==> config.mk <==
export PLATFORM = ihp-sg13g2
export DESIGN_NAME = im_stage
export DESIGN_NICKNAME = d
export VERILOG_FILES = /design/src/rtl/im_stage.sv
export SDC_FILE = /design/constraint.sdc
export NUM_CORES = 1
export LEC_CHECK = 0
export ABC_AREA = 0
export BUFFER_PORTS_ARGS = -buffer_cell sg13g2_buf_2
export CAP_MARGIN = 20
export CORE_UTILIZATION = 40
export CTS_CLUSTER_SIZE = 7
export DETAILED_ROUTE_END_ITERATION = 12
export PLACE_DENSITY = 0.77
export SYNTH_ARGS = -nofsm -noshare
export SYNTH_HDL_FRONTEND = slang
export SYNTH_SLANG_ARGS = --single-unit
==> constraint.sdc <==
create_clock -name i_clk -period 2.3 [get_ports i_clk]
set_clock_uncertainty 0.05 [all_clocks]
set_input_delay 0.345 -clock i_clk [delete_from_list [all_inputs] [get_ports i_clk]]
set_output_delay 0.345 -clock i_clk [all_outputs]
set_load 0.03 [all_outputs]
==> src/rtl/im_stage.sv <==
// Memory-access pipeline stage: drives the data bus for loads and stores, waits for
// the bus acknowledge (or aborts on timeout), extracts load data and registers writeback.
module im_stage #(
    parameter int WIDTH       = 32,
    parameter int RF_ADD_SIZE = 5,
    parameter int I_ADD_SIZE  = 32,
    parameter int TIMEOUT     = 16
) (
    input  logic                   i_clk,
    input  logic                   i_rstn,
    input  logic                   i_im_valid,
    input  logic [WIDTH-1:0]       i_im_alu_out,
    input  logic [WIDTH-1:0]       i_im_write_data,
    input  logic                   i_im_mem_we,
    input  logic                   i_im_mem_re,
    input  logic [2:0]             i_im_funct3,
    input  logic                   i_im_rf_we_ctrl,
    input  logic [2:0]             i_im_rf_wb_src_ctrl,
    input  logic [WIDTH-1:0]       i_im_sx_data,
    input  logic [I_ADD_SIZE-1:0]  i_im_pc_plus_4,
    input  logic [RF_ADD_SIZE-1:0] i_im_dst,
    output logic                   o_dbus_req,
    output logic                   o_dbus_we,
    output logic [WIDTH-1:0]       o_dbus_addr,
    output logic [WIDTH-1:0]       o_dbus_wdata,
    output logic [3:0]             o_dbus_be,
    input  logic                   i_dbus_ack,
    input  logic [WIDTH-1:0]       i_dbus_rdata,
    output logic [WIDTH-1:0]       o_m_alu_out,
    output logic                   o_im_stall,
    output logic [WIDTH-1:0]       o_iwb_alu_out,
    output logic [WIDTH-1:0]       o_iwb_load_data,
    output logic [WIDTH-1:0]       o_iwb_sx_data,
    output logic [I_ADD_SIZE-1:0]  o_iwb_pc_plus_4,
    output logic [RF_ADD_SIZE-1:0] o_iwb_dst,
    output logic [2:0]             o_iwb_rf_wb_src_ctrl,
    output logic                   o_iwb_rf_we_ctrl,
    output logic                   o_iwb_misalign,
    output logic                   o_iwb_bus_err
);

    localparam logic [7:0] WAIT_LAST = 8'(TIMEOUT - 1);

    typedef enum logic {
        IDLE,
        BUSY
    } state_t;

    state_t     state;
    logic [7:0] wait_cnt;

    logic [1:0] addr_lo;
    logic       access;
    logic       is_load;
    logic       is_byte;
    logic       is_half;
    logic       is_word;
    logic       misalign;
    logic       aligned_access;
    logic       timeout_abort;
    logic       load_done;

    logic [7:0]       lane_byte;
    logic [15:0]      lane_half;
    logic [WIDTH-1:0] load_ext;

    assign addr_lo = i_im_alu_out[1:0];
    assign access  = i_im_valid & (i_im_mem_we | i_im_mem_re);
    // A store wins when both enables are set.
    assign is_load = access & ~i_im_mem_we;

    // funct3[1:0] gives the access size; every code that is not byte or half is a word.
    assign is_byte = (i_im_funct3[1:0] == 2'b00);
    assign is_half = (i_im_funct3[1:0] == 2'b01);
    assign is_word = ~is_byte & ~is_half;

    assign misalign       = access & ((is_half & addr_lo[0]) | (is_word & (addr_lo != 2'b00)));
    assign aligned_access = access & ~misalign;

    // NOTE: the request is gated by reset directly so it drops the instant reset asserts,
    // even mid-transfer, rather than waiting for the state register to settle.
    assign o_dbus_req = i_rstn & (((state == IDLE) & aligned_access) | (state == BUSY));

    assign timeout_abort = (state == BUSY) & (wait_cnt == WAIT_LAST) & ~i_dbus_ack;
    assign o_im_stall    = o_dbus_req & ~i_dbus_ack & ~timeout_abort;
    assign load_done     = is_load & o_dbus_req & i_dbus_ack;

    assign o_m_alu_out = i_im_alu_out;
    assign o_dbus_we   = i_im_mem_we;
    assign o_dbus_addr = {i_im_alu_out[WIDTH-1:2], 2'b00};

    // Bus fields follow the stage inputs, which stay frozen by the stall while BUSY.
    always_comb begin
        // NOTE: every output of a combinational block gets a default first so no path
        // leaves it unassigned and infers a latch.
        o_dbus_be    = 4'b1111;
        o_dbus_wdata = i_im_write_data;
        if (is_byte) begin
            o_dbus_be    = 4'b0001 << addr_lo;
            o_dbus_wdata = {(WIDTH/8){i_im_write_data[7:0]}};
        end else if (is_half) begin
            o_dbus_be    = 4'b0011 << addr_lo;
            o_dbus_wdata = {(WIDTH/16){i_im_write_data[15:0]}};
        end
    end

    assign lane_byte = i_dbus_rdata[{addr_lo, 3'b000} +: 8];
    assign lane_half = i_dbus_rdata[{addr_lo[1], 4'b0000} +: 16];

    always_comb begin
        load_ext = i_dbus_rdata;
        unique case (i_im_funct3)
            3'b000:  load_ext = {{(WIDTH-8){lane_byte[7]}}, lane_byte};
            3'b001:  load_ext = {{(WIDTH-16){lane_half[15]}}, lane_half};
            3'b100:  load_ext = {{(WIDTH-8){1'b0}}, lane_byte};
            3'b101:  load_ext = {{(WIDTH-16){1'b0}}, lane_half};
            default: load_ext = i_dbus_rdata;
        endcase
    end

    // wait_cnt counts cycles spent waiting for ack; it is 1 on the first BUSY cycle.
    always_ff @(posedge i_clk or negedge i_rstn) begin
        // NOTE: sequential state uses non-blocking assignments so every register
        // samples pre-edge values regardless of statement order.
        if (!i_rstn) begin
            state    <= IDLE;
            wait_cnt <= '0;
        end else begin
            unique case (state)
                IDLE: begin
                    if (aligned_access && !i_dbus_ack) begin
                        state    <= BUSY;
                        wait_cnt <= 8'd1;
                    end else begin
                        wait_cnt <= '0;
                    end
                end
                BUSY: begin
                    if (i_dbus_ack || timeout_abort) begin
                        state    <= IDLE;
                        wait_cnt <= '0;
                    end else begin
                        wait_cnt <= wait_cnt + 8'd1;
                    end
                end
                default: begin
                    state    <= IDLE;
                    wait_cnt <= '0;
                end
            endcase
        end
    end

    always_ff @(posedge i_clk or negedge i_rstn) begin
        if (!i_rstn) begin
            o_iwb_alu_out        <= '0;
            o_iwb_load_data      <= '0;
            o_iwb_sx_data        <= '0;
            o_iwb_pc_plus_4      <= '0;
            o_iwb_dst            <= '0;
            o_iwb_rf_wb_src_ctrl <= '0;
            o_iwb_rf_we_ctrl     <= 1'b0;
            o_iwb_misalign       <= 1'b0;
            o_iwb_bus_err        <= 1'b0;
        end else if (o_im_stall) begin
            // Bubble: only the qualifying flags matter while the data fields are ignored.
            o_iwb_rf_we_ctrl <= 1'b0;
            o_iwb_misalign   <= 1'b0;
            o_iwb_bus_err    <= 1'b0;
        end else begin
            o_iwb_alu_out        <= i_im_alu_out;
            o_iwb_load_data      <= load_done ? load_ext : '0;
            o_iwb_sx_data        <= i_im_sx_data;
            o_iwb_pc_plus_4      <= i_im_pc_plus_4;
            o_iwb_dst            <= i_im_dst;
            o_iwb_rf_wb_src_ctrl <= i_im_rf_wb_src_ctrl;
            o_iwb_rf_we_ctrl     <= i_im_rf_we_ctrl & ~misalign & ~timeout_abort;
            o_iwb_misalign       <= misalign;
            o_iwb_bus_err        <= timeout_abort;
        end
    end

endmodule

Yosys cells after proc, flatten, opt, wreduce, memory -nomap -nowiden
Cells that the tools add are included.
{"block": "totals", "register_bits": 148, "in_bits": 178, "output_inout_bits": 242, "wordCells": 69}
{"block": "classes", "addsub": 1, "eq_ne": 5, "shift": 4, "n_mux": 15, "bitwise_logic": 27, "n_reduce_logical": 6}
{"operator": "case mux 32 bit (4 select lines)", "n": 1}
{"operator": "two-way mux 32 bit", "n": 3}
{"operator": "variable part select 32 x 6 -> 16 bit", "n": 1}
{"operator": "variable part select 32 x 6 -> 8 bit", "n": 1}
{"operator": "AND 1 bit", "n": 17}
{"operator": "case mux 8 bit (2 select lines)", "n": 1}
{"operator": "adder 8 x 1 -> 8 bit (second input constant)", "n": 1}
{"operator": "equality test 8 x 4 -> 1 bit (second input constant)", "n": 1}
{"operator": "two-way mux 4 bit", "n": 2}
{"operator": "two-way mux 8 bit", "n": 1}
{"operator": "NOT 1 bit", "n": 7}
{"operator": "equality test 3 bit (second input constant)", "n": 2}
{"operator": "two-way mux 1 bit", "n": 6}
{"operator": "left shift 1 x 2 -> 4 bit (first input constant)", "n": 1}
{"operator": "left shift 2 x 2 -> 4 bit (first input constant)", "n": 1}
{"operator": "equality test 3 x 1 -> 1 bit (second input constant)", "n": 1}
{"operator": "logical NOT 3 bit", "n": 1}
{"operator": "bitwise OR 1 bit", "n": 3}
{"operator": "equality test 2 x 1 -> 1 bit (second input constant)", "n": 1}
{"operator": "logical NOT 2 bit", "n": 1}
{"operator": "case mux 1 bit (2 select lines)", "n": 1}
{"operator": "nonzero test 2 bit", "n": 1}
{"operator": "logical AND 1 bit", "n": 1}
{"operator": "logical NOT 1 bit", "n": 1}
{"operator": "logical OR 1 bit", "n": 1}

Logic depth before layout (Yosys ltp)
Gate-level depths: netlist of the first run.
{"block": "logic_depth", "depth_word": 14, "ltp_mapped": 9, "depth_no_buf": 5}

Least setup slack after synthesis of the first run
No wires, ideal clock.
{"block": "synth_path", "path_kind": "input-to-output", "from": "in i_im_alu_out[1]", "to": "out o_im_stall", "arrival_time_ps": 1050, "t_required_ps": 1905, "setup_slack_ps": 855, "cell_stages": 7, "path_buffers": 4, "cell_sequence": "buf_8 > a21oi_1 > nor3_2 > nor4_2 > buf_4 > buf_16 > buf_8"}
{"block": "synth_between", "elab_chain_cells": 11}
{"element": "start: declaration", "line_no": "12", "source": "input logic [WIDTH-1:0] i_im_alu_out,"}
{"element": "nonzero test 2 bit", "line_no": "77", "source": "assign misalign = access & ((is_half & addr_lo[0]) | (is_word & (addr_lo != 2'b00)));"}
{"element": "AND 1 bit", "line_no": "77"}
{"element": "bitwise OR 1 bit", "line_no": "77"}
{"element": "AND 1 bit", "line_no": "77"}
{"element": "NOT 1 bit", "line_no": "78", "source": "assign aligned_access = access & ~misalign;"}
{"element": "AND 1 bit", "line_no": "78"}
{"element": "AND 1 bit", "line_no": "82", "source": "assign o_dbus_req = i_rstn & (((state == IDLE) & aligned_access) | (state == BUSY));"}
{"element": "bitwise OR 1 bit", "line_no": "82"}
{"element": "AND 1 bit", "line_no": "82"}
{"element": "AND 1 bit (2 in a row)", "line_no": "85", "source": "assign o_im_stall = o_dbus_req & ~i_dbus_ack & ~timeout_abort;"}
{"element": "end: declaration", "line_no": "30", "source": "output logic o_im_stall,"}
No other way between the ends.

Worst setup path after layout of the first run
{"block": "layout_path", "from": "reg state", "to": "out o_im_stall"}
{"block": "layout_between", "elab_chain_cells": 6, "word_cells_on_any_way": 9, "cone_classes": "bitwise: 9"}
{"element": "start: declaration", "line_no": "49", "source": "state_t state;"}
{"element": "start signal: assignment", "line_no": "126", "source": "state <= IDLE;"}
{"element": "start signal: assignment", "line_no": "132", "source": "state <= BUSY;"}
{"element": "start signal: assignment", "line_no": "140", "source": "state <= IDLE;"}
{"element": "NOT 1 bit"}
{"element": "AND 1 bit", "line_no": "82"}
{"element": "bitwise OR 1 bit", "line_no": "82"}
{"element": "AND 1 bit", "line_no": "82"}
{"element": "AND 1 bit", "line_no": "85"}
{"element": "AND 1 bit *", "line_no": "85"}
Every way passes the cells marked *; elsewhere a longest branch is shown, timed or not.

==> results.py, run 1 <==
metrics = {
    "outcome": {
        "status": "finished with violations",
        "violations": "fanout limit",
    },
    "timing": {
        "finalHoldViolations": 0,
        "setup_violations": 0,
        "drv_fanout": 1,
        "totalNegativeSetupSlack_ns": 0,
        "slew_violations": 0,
        "grt_setup_unrepaired": "no",
        "worst_slew_pin_slew_ns": 0.343,
        "fin_hold_ws_ns": 0.0737,
        "clock.fmax_ghz": 0.521,
        "setup_ws_ns": 0.380,
        "period_share_pct": 83.5,
        "maxSlewHeadroom_pct": 86.3,
        "period_needed_ns": 1.92,
    },
    "floorplanning": {
        "die_w_um": 216,
        "nWellTaps": 0,
        "num_rows": 47,
        "ios": 420,
        "start_util_pct": 40.8,
        "dieArea_mm2": 0.0465,
        "die_h_um": 216,
        "coreArea_mm2": 0.0320,
    },
    "flow_run": {
        "maxCapViolations": 0,
    },
    "clocking": {
        "cts_setup_buffers": 0,
        "ctsHoldBuffers": 0,
        "h-tree-depth": 5,
        "max-clock-path-buffers": 3,
        "cts_buffers": 49,
        "clk_pin_slew_worst_paths_ns": 0.02,
        "cts_tree": "built",
        "clk_latency_ns": 0.37,
        "clkSinkCount": 148,
        "cts_root_buf": "buf_8",
        "cts_resized": 0,
    },
    "global_routing": {
        "grt_max_degree": 17,
        "grt_pass1_wl_um": 48700,
        "gr-total-overflow": 0,
        "grt_pass1_vias": 6305,
        "grt.total_usage_pct": 9.37,
        "antenna_found_initial": 0,
    },
    "logic_synthesis": {
        "syn_avg_cell_area_um2": 20.5,
        "yosysWarnings": 1,
        "synth_compound_gate_area_share_pct": 8.09,
        "yosys.area_share.xor_xnor_pct": 0.667,
        "syn_area_mm2": 0.0131,
        "synth-seq-cells": 148,
        "syn_inst": 636,
        "yosys.area_share.simple_pct": 9.01,
        "ys_types": 29,
        "synth_comb_area_leader": "multiplexers",
        "synthMuxAreaShare_pct": 16.8,
        "ys_seq_area_share_pct": 55.5,
    },
    "critical_path": {
        "path_buf_inv": 3,
        "path_class": "register to output port",
        "slowest_delay_ns": 0.23,
        "reg2reg_depth": 7,
        "cp.arrival_ns": 1.52,
        "endpoint_kind": "output port",
        "critPathRequiredTime_ns": 1.90,
        "cp_num_cells": 6,
        "crit_chain": "nand2b_1, nor4_2, nor4_2, buf_8, buf_2, buf_2",
        "cp_top_family": "simple AND/OR/NAND/NOR gates",
        "cp_max_fo": 8,
        "slowest_stage": "dfrbpq_1",
        "worstSetupStartpointType": "register",
    },
    "routing": {
        "avgViaCountPerCell": 5.61,
        "wl_per_cell_um": 32.4,
        "drt-initial-drc-count": 282,
        "vias": 6063,
        "ant_nets": 0,
        "drt_wl_total_um": 35000,
        "drt_pass1_iterations": 4,
        "drc": 0,
    },
    "final_layout": {
        "fin_util_pct": 55.6,
        "area_growth_pct": 36.1,
        "fin_nets": 1248,
        "fin_area_mm2": 0.0178,
        "antenna_cells": 0,
        "drive_gt1_share_pct": 44.1,
    },
    "hold_path": {
        "worstHoldPathType": "input pin to register",
        "min_path_cells": 3,
    },
    "placement": {
        "port_buffers": 417,
        "gp_congestion": 0.583,
        "place_hpwl_um": 29000,
        "pre_cts_ws_ns": 0.305,
        "place_area_mm2": 0.0162,
    },
    "power": {
        "ir_worst_vdd_uv": 5680,
        "powerDensity_mw_per_mm2": 419,
        "power.leakage_nw": 1040,
    },
}
kinds of logic (layout without fill, tap and decap cells):
logic type | after synthesis | in the layout
DFF | 148 | 148
and+or+nand+nor | 133 | 133
muxes | 121 | 121
other | 1 | 2
xor gates and xnor gates | 6 | 6
buffers and inverters | 119 | 562
AOI/OAI and AO/OA | 108 | 108
worst register-to-register path, stage delays in order, from the launching register on:
cell	delay, ns
dfrbpq_1	0.21
nand2b_1	0.16
nor4_2	0.09
nor4_2	0.23
buf_8	0.15
buf_1	0.17
buf_1	0.26
mux2_1	0.22
routing by layer:
| layer | routed length, um | GRT usage [%] | share of wire [%] |
|---|---|---|---|
| Metal3 | 15400 | 14.5 | 44 |
| Metal5 | 0 | 0 | 0 |
| Metal4 | 638 | 0.0665 | 1.8 |
| Metal2 | 19000 | 23.9 | 54 |
per-stage QoR:
| step | power, mW | instances |
|---|---|---|
| after floorplan | 4.13 | 637 |
| after global placement | 4.47 | 1019 |
| after detailed placement | 4.48 | 1019 |
| after CTS | 7.47 | 1080 |
| after global routing | 7.66 | 1080 |
| final | 7.45 | 1080 |
power breakdown:
group / switching [mW] / internal, mW
sequential: 0.0454 / 3.58
combinational: 0.494 / 0.345
clock: 0.911 / 2.08
total: 1.45 / 6.00
cell usage in the layout (no fill, tap or decap), types with 16 or more instances in the layout:
| master | synthesis | final |
|---|---|---|
| a21oi_1 | 40 | 40 |
| o21ai_1 | 42 | 42 |
| nand2_1 | 39 | 39 |
| buf_2 | 6 | 421 |
| buf_1 | 86 | 70 |
| buf_8 | 4 | 35 |
| buf_16 | 8 | 16 |
| dfrbpq_1 | 148 | 148 |
| nor2_1 | 23 | 23 |
| mux2_1 | 121 | 121 |
| a21o_1 | 16 | 16 |
| inv_1 | 8 | 20 |
synthesized netlist by cell type:
cell        n  area share [%]
nor4_1      1           0.083
nor2b_1    12            0.83
buf_8       4            0.72
a21o_1     16             1.6
and2_1     15             1.0
nand4_1     7            0.58
a22oi_1    10            0.83
buf_1      86             4.8
buf_4       7            0.78
nand2_1    39             2.2
xor2_1      4            0.44
o21ai_1    42             2.9
inv_1       8            0.33
tielo       1           0.056
nand3_1     4            0.28
a21oi_1    40             2.8
nor3_2      1            0.13
nand3b_1    5            0.49
dfrbpq_1  148              56
buf_16      8             2.8
nor2_1     23             1.3
xnor2_1     2            0.22
nor4_2      3            0.50
buf_2       6            0.42
or3_1       1           0.097
nand2b_1   10            0.70
mux2_1    121              17
or2_1       5            0.35
nor3_1      7            0.49
registers in the layout, indices dropped and copies added, names as in the netlist:
| signal | count |
|---|---|
| o_iwb_alu_out | 32 |
| o_iwb_bus_err | 1 |
| o_iwb_dst | 5 |
| o_iwb_load_data | 32 |
| o_iwb_misalign | 1 |
| o_iwb_pc_plus_4 | 32 |
| o_iwb_rf_wb_src_ctrl | 3 |
| o_iwb_rf_we_ctrl | 1 |
| o_iwb_sx_data | 32 |
| state | 1 |
| wait_cnt | 8 |
worst paths after layout:
check	startpoint	end	slack [ns]
worst min register to register	o_iwb_alu_out[1]$_DFFE_PN0N_	o_iwb_alu_out[1]$_DFFE_PN0N_	0.23
worst max register to register	state$_DFF_PN0_	o_iwb_sx_data[17]$_DFFE_PN0N_	0.62
max in group asynchronous	i_rstn	o_iwb_sx_data[11]$_DFFE_PN0N_	1.07
worst max-delay path	state$_DFF_PN0_	o_im_stall	0.38
worst min-delay path	i_im_rf_we_ctrl	o_iwb_rf_we_ctrl$_DFF_PN0_	0.07
min in group asynchronous	i_rstn	wait_cnt[4]$_DFF_PN0_	0.18
cell type report:
class                           count  area [um^2]
Fill cell                        1676        14200
Sequential cell                   148         7250
Clock inverter                     12         65.3
Tie cell                            2         14.5
Inverter                            8         43.5
Multi-Input combinational cell    368         4510
Timing Repair Buffer              493         4370
Clock buffer                       49         1500
No activity file was read; power rests on OpenSTA's default activity.
==> run 2: changes to the inputs <==
- clock period: 2.3 -> 1.95 ns (I/O delays scaled with it)
==> run 2 against run 1 <==
  * The run still ends with fanout limit unresolved
  * Global-route usage increased by 0.19 points
  * Core utilization rose by 2.3 points
  * Critical path depth rose by 1
  * Non-clock buffer count grew 50
  * Count of clock-buffer cells in the layout unchanged
  * Wire length is 8.4% higher
  * Combinational power rose by 26%
  * Design area increased by 4.1%
  * Largest power group unchanged
==> results.py, run 2 (synthesis gave the netlist of run 1 again) <==
metrics = {
    "global_routing": {
        "grt.total_usage_pct": 9.56,
        "gr-total-overflow": 0,
        "grt_max_degree": 17,
        "grt_pass1_wl_um": 49700,
        "grt_pass1_vias": 6499,
        "antenna_found_initial": 0,
    },
    "clocking": {
        "cts_setup_buffers": 0,
        "clk_pin_slew_worst_paths_ns": 0.03,
        "cts_resized": 0,
        "clkSinkCount": 148,
        "clk_latency_ns": 0.38,
        "h-tree-depth": 5,
        "max-clock-path-buffers": 3,
        "cts_root_buf": "buf_8",
        "cts_tree": "built",
        "cts_buffers": 49,
        "ctsHoldBuffers": 0,
    },
    "critical_path": {
        "cp_max_fo": 5,
        "endpoint_kind": "output port",
        "crit_chain": "dlygate4sd3_1, buf_2, nand2b_1, nor4_2, nor4_2, buf_1, buf_2",
        "cp_top_family": "buffers and inverters",
        "cp_num_cells": 7,
        "reg2reg_depth": 6,
        "r2r_slack_ns": 0.37,
        "path_class": "input pin to output port",
        "regToRegStartpoint": "wait_cnt[5]$_DFF_PN0_",
        "critPathLaunch": "i_dbus_ack",
        "slowest_delay_ns": 0.34,
        "cp.arrival_ns": 1.49,
        "worstSetupStartpointType": "input pin",
        "critPathRequiredTime_ns": 1.61,
        "r2r_end": "o_iwb_pc_plus_4[23]$_DFFE_PN0N_",
        "path_buf_inv": 4,
        "crit_end": "o_im_stall",
        "slowest_stage": "dlygate4sd3_1",
    },
    "routing": {
        "ant_nets": 0,
        "drc": 0,
        "drt_pass1_iterations": 4,
        "avgViaCountPerCell": 5.71,
        "drt_wl_total_um": 38000,
        "vias": 6451,
        "drt-initial-drc-count": 370,
        "wl_per_cell_um": 33.6,
    },
    "flow_run": {
        "maxCapViolations": 0,
    },
    "final_layout": {
        "fillerInstances": 1613,
        "layout_commonest_cell": "buf_2",
        "antenna_cells": 0,
        "mostFrequentLayoutCells": "421 x buf_2, 148 x dfrbpq_1, 121 x mux2_1",
        "drive_gt1_share_pct": 42.5,
        "fin_nets": 1298,
        "area_growth_pct": 41.8,
        "fin_area_mm2": 0.0185,
    },
    "floorplanning": {
        "die_h_um": 216,
        "die_w_um": 216,
        "start_util_pct": 40.8,
        "coreArea_mm2": 0.0320,
        "ios": 420,
        "dieArea_mm2": 0.0465,
        "num_rows": 47,
        "nWellTaps": 0,
    },
    "power": {
        "power.leakage_nw": 1010,
        "powerDensity_mw_per_mm2": 479,
        "ir_worst_vdd_uv": 5820,
    },
    "timing": {
        "slew_violations": 0,
        "grt_setup_unrepaired": "no",
        "finalHoldViolations": 0,
        "setup_ws_ns": 0.118,
        "fin_hold_ws_ns": 0.0626,
        "clock.fmax_ghz": 0.546,
        "period_share_pct": 93.9,
        "drv_fanout": 1,
        "setup_violations": 0,
        "totalNegativeSetupSlack_ns": 0,
        "maxSlewHeadroom_pct": 83.6,
        "period_needed_ns": 1.83,
        "worst_slew_pin_slew_ns": 0.410,
    },
    "hold_path": {
        "worstHoldPathType": "input pin to register",
    },
    "placement": {
        "gp_congestion": 0.575,
        "place_hpwl_um": 29500,
        "pre_cts_ws_ns": 0.110,
        "place_area_mm2": 0.0163,
        "port_buffers": 417,
    },
    "outcome": {
        "violations": "fanout limit",
        "status": "finished with violations",
    },
}
-- run 2: cell types whose count changed in the layout (fill, tap and decap cells not counted) --
cell,delta
dlygate4sd3_1,+38
buf_1,+8
buf_4,+4
-- run 2: how the worst min path moves through the flow --
stage | startpoint | end | slack [ns] | cells past startpoint
4_1_cts | i_dbus_ack | wait_cnt[0]$_DFF_PN0_ | 0.002 | 2
2_1_floorplan | wait_cnt[7]$_DFF_PN0_ | wait_cnt[7]$_DFF_PN0_ | 0.26 | 2
5_1_grt | i_im_sx_data[9] | o_iwb_sx_data[9]$_DFFE_PN0N_ | -0.003 | 2
6_report | i_im_sx_data[21] | o_iwb_sx_data[21]$_DFFE_PN0N_ | 0.06 | 2
3_5_place_dp | o_iwb_load_data[17]$_DFFE_PN0N_ | o_iwb_load_data[17]$_DFFE_PN0N_ | 0.23 | 2
3_3_place_gp | o_iwb_alu_out[1]$_DFFE_PN0N_ | o_iwb_alu_out[1]$_DFFE_PN0N_ | 0.22 | 2
-- run 2: per-layer routing --
metal / share of wire (%) / track usage [%] / wire [um] / vias to the layer above
Metal5: 0 / 0 / 0 / -
Metal1: - / - / - / 3225
Metal2: 55 / 24.4 / 20900 / 3069
Metal3: 42 / 14.8 / 16000 / 157
Metal4: 2.8 / 0.0855 / 1060 / 0
-- run 2: through the flow --
step                      total power [mW]  util [%]  std cells
after global routing                  9.13      57.9       1130
after detailed placement              5.30      51.0       1031
after CTS                             8.83      55.9       1092
after global placement                5.28      51.0       1031
final                                 8.87      57.9       1130
after floorplan                       4.87         -        637
-- run 2: cell type report --
| class | count | area (um^2) | share of cell area (%) |
|---|---|---|---|
| Sequential cell | 148 | 7250 | 39.2 |
| Timing Repair Buffer | 543 | 5110 | 27.6 |
| Multi-Input combinational cell | 368 | 4510 | 24.4 |
| Clock buffer | 49 | 1500 | 8.13 |
| Clock inverter | 12 | 65.3 | 0.353 |
| Inverter | 8 | 43.5 | 0.235 |
| Tie cell | 2 | 14.5 | 0.0784 |
-- run 2: where the power goes --
group | internal [mW] | switching, mW | total, mW
Clock | 2.45 | 1.08 | 3.53
Combinational | 0.453 | 0.606 | 1.06
Sequential | 4.22 | 0.0576 | 4.28
==> run 3: changes to the inputs <==
- CORE_UTILIZATION: 40 -> 47
- PLACE_DENSITY: 0.77 -> 0.88
==> run 3 against run 2 <==
  * The flow still finishes with violations (fanout limit)
  * Flip-flop and latch count did not move
  * Critical path type is now register to output port
  * Core utilization rose by 8.1 points
  * Cell count fell by 4.2%
  * Largest cell class unchanged
  * Critical endpoint unchanged
  * Non-clock buffer count fell by 48
==> results.py, run 3 (synthesis gave the netlist of run 1 again) <==
metrics = {
    "power": {
        "power_mw": 8.81,
        "powerDensity_mw_per_mm2": 495,
        "power.leakage_nw": 740,
        "ir_worst_vdd_uv": 8590,
    },
    "hold_path": {
        "min_path_cells": 2,
        "worstHoldPathType": "input pin to register",
        "min_from": "i_dbus_ack",
        "hold_end": "wait_cnt[0]$_DFF_PN0_",
    },
    "final_layout": {
        "area_growth_pct": 36.3,
        "final_cells": 1082,
        "fin_area_mm2": 0.0178,
        "drive_gt1_share_pct": 44.5,
        "fin_nets": 1250,
        "layout_commonest_cell": "buf_2",
        "antenna_cells": 0,
        "fin_util_pct": 65.9,
        "mostFrequentLayoutCells": "426 x buf_2, 148 x dfrbpq_1, 121 x mux2_1",
    },
    "timing": {
        "worst_slew_pin_slew_ns": 0.393,
        "maxSlewHeadroom_pct": 84.3,
        "slew_violations": 0,
        "totalNegativeSetupSlack_ns": 0,
        "period_needed_ns": 1.74,
        "grt_setup_unrepaired": "no",
        "setup_violations": 0,
        "finalHoldViolations": 0,
        "drv_fanout": 1,
        "period_share_pct": 89.4,
        "clock.fmax_ghz": 0.574,
    },
    "routing": {
        "ant_nets": 0,
        "avgViaCountPerCell": 5.68,
        "drt-initial-drc-count": 325,
        "drt_pass1_iterations": 4,
        "drt_wl_total_um": 36100,
        "vias": 6147,
        "drc": 0,
        "wl_per_cell_um": 33.3,
    },
    "floorplanning": {
        "ios": 420,
        "num_rows": 43,
        "dieArea_mm2": 0.0407,
        "start_util_pct": 48.4,
        "coreArea_mm2": 0.0270,
        "die_w_um": 202,
        "die_h_um": 202,
        "nWellTaps": 0,
    },
    "critical_path": {
        "cp_max_fo": 6,
        "r2r_slack_ns": 0.43,
        "critPathRequiredTime_ns": 1.61,
        "worstSetupStartpointType": "register",
        "r2r_end": "o_iwb_sx_data[27]$_DFFE_PN0N_",
        "cp.arrival_ns": 1.40,
        "reg2reg_depth": 7,
        "endpoint_kind": "output port",
        "path_class": "register to output port",
        "regToRegStartpoint": "wait_cnt[5]$_DFF_PN0_",
    },
    "outcome": {
        "violations": "fanout limit",
        "status": "finished with violations",
    },
    "global_routing": {
        "grt_max_degree": 17,
        "grt_pass1_vias": 6478,
        "gr-total-overflow": 0,
        "antenna_found_initial": 0,
        "grt.total_usage_pct": 11.6,
        "grt_pass1_wl_um": 52900,
    },
    "clocking": {
        "clk_pin_slew_worst_paths_ns": 0.02,
        "h-tree-depth": 5,
        "cts_root_buf": "buf_8",
        "cts_resized": 0,
        "cts_buffers": 49,
        "max-clock-path-buffers": 3,
        "clkSinkCount": 148,
        "cts_tree": "built",
        "ctsHoldBuffers": 0,
        "clk_latency_ns": 0.37,
        "cts_setup_buffers": 0,
    },
    "placement": {
        "port_buffers": 417,
        "placed_cells": 1021,
        "place_area_mm2": 0.0162,
        "place_hpwl_um": 29300,
        "gp_congestion": 0.633,
    },
    "flow_run": {
        "maxCapViolations": 0,
    },
}
-- run 3: changes by cell type in the layout (fill, tap and decap cells not counted), sizes merged --
cell	delta
dlygate4sd3	-38
buf	-10
-- run 3: report_power, final --
| group | switching, mW | internal (mW) |
|---|---|---|
| Sequential | 0.0571 | 4.22 |
| Combinational | 0.595 | 0.409 |
| Clock | 1.08 | 2.45 |
| Total | 1.74 | 7.07 |
-- run 3: layout make-up --
class / count / area, um^2
clock buffers: 49 / 1500
repair buffers: 495 / 4410
tie cells: 2 / 14.5
fillers: 1236 / 9200
inverters: 8 / 43.5
flip-flops and latches: 148 / 7250
clock inverters: 12 / 65.3
multi-input cells: 368 / 4510
-- run 3: how the worst max path moves through the flow --
| stage | from | endpoint | slack, ns |
|---|---|---|---|
| 3_5_place_dp | i_im_mem_we | o_iwb_sx_data[14]$_DFFE_PN0N_ | 0.21 |
| 3_3_place_gp | i_im_mem_we | o_iwb_sx_data[27]$_DFFE_PN0N_ | 0.28 |
| 5_1_grt | wait_cnt[0]$_DFF_PN0_ | o_im_stall | 0.09 |
| 6_report | wait_cnt[0]$_DFF_PN0_ | o_im_stall | 0.21 |
| 2_1_floorplan | i_im_alu_out[1] | o_im_stall | 0.61 |
| 4_1_cts | wait_cnt[0]$_DFF_PN0_ | o_im_stall | 0.20 |
-- run 3: stage by stage --
stage	setup slack [ns]	hold WS, ns
final	0.207	0.0326
after detailed placement	0.213	0.230
after CTS	0.196	0.0144
after global placement	0.284	0.224
after floorplan	0.610	0.257
after global routing	0.0933	0.0124
-- run 3: critical path, cell delays in order, from the launching register on --
cell and delay [ns]:
dfrbpq_1 0.22, nand4_1 0.18, nor4_2 0.21, nor4_2 0.10, buf_8 0.10, buf_1 0.09, buf_2 0.13
-- run 3: layer usage --
layer   wire length (um)  global-route usage (%)
Metal5                 0                       0
Metal4               666                  0.0217
Metal3             15800                    17.9
Metal2             19600                    29.8
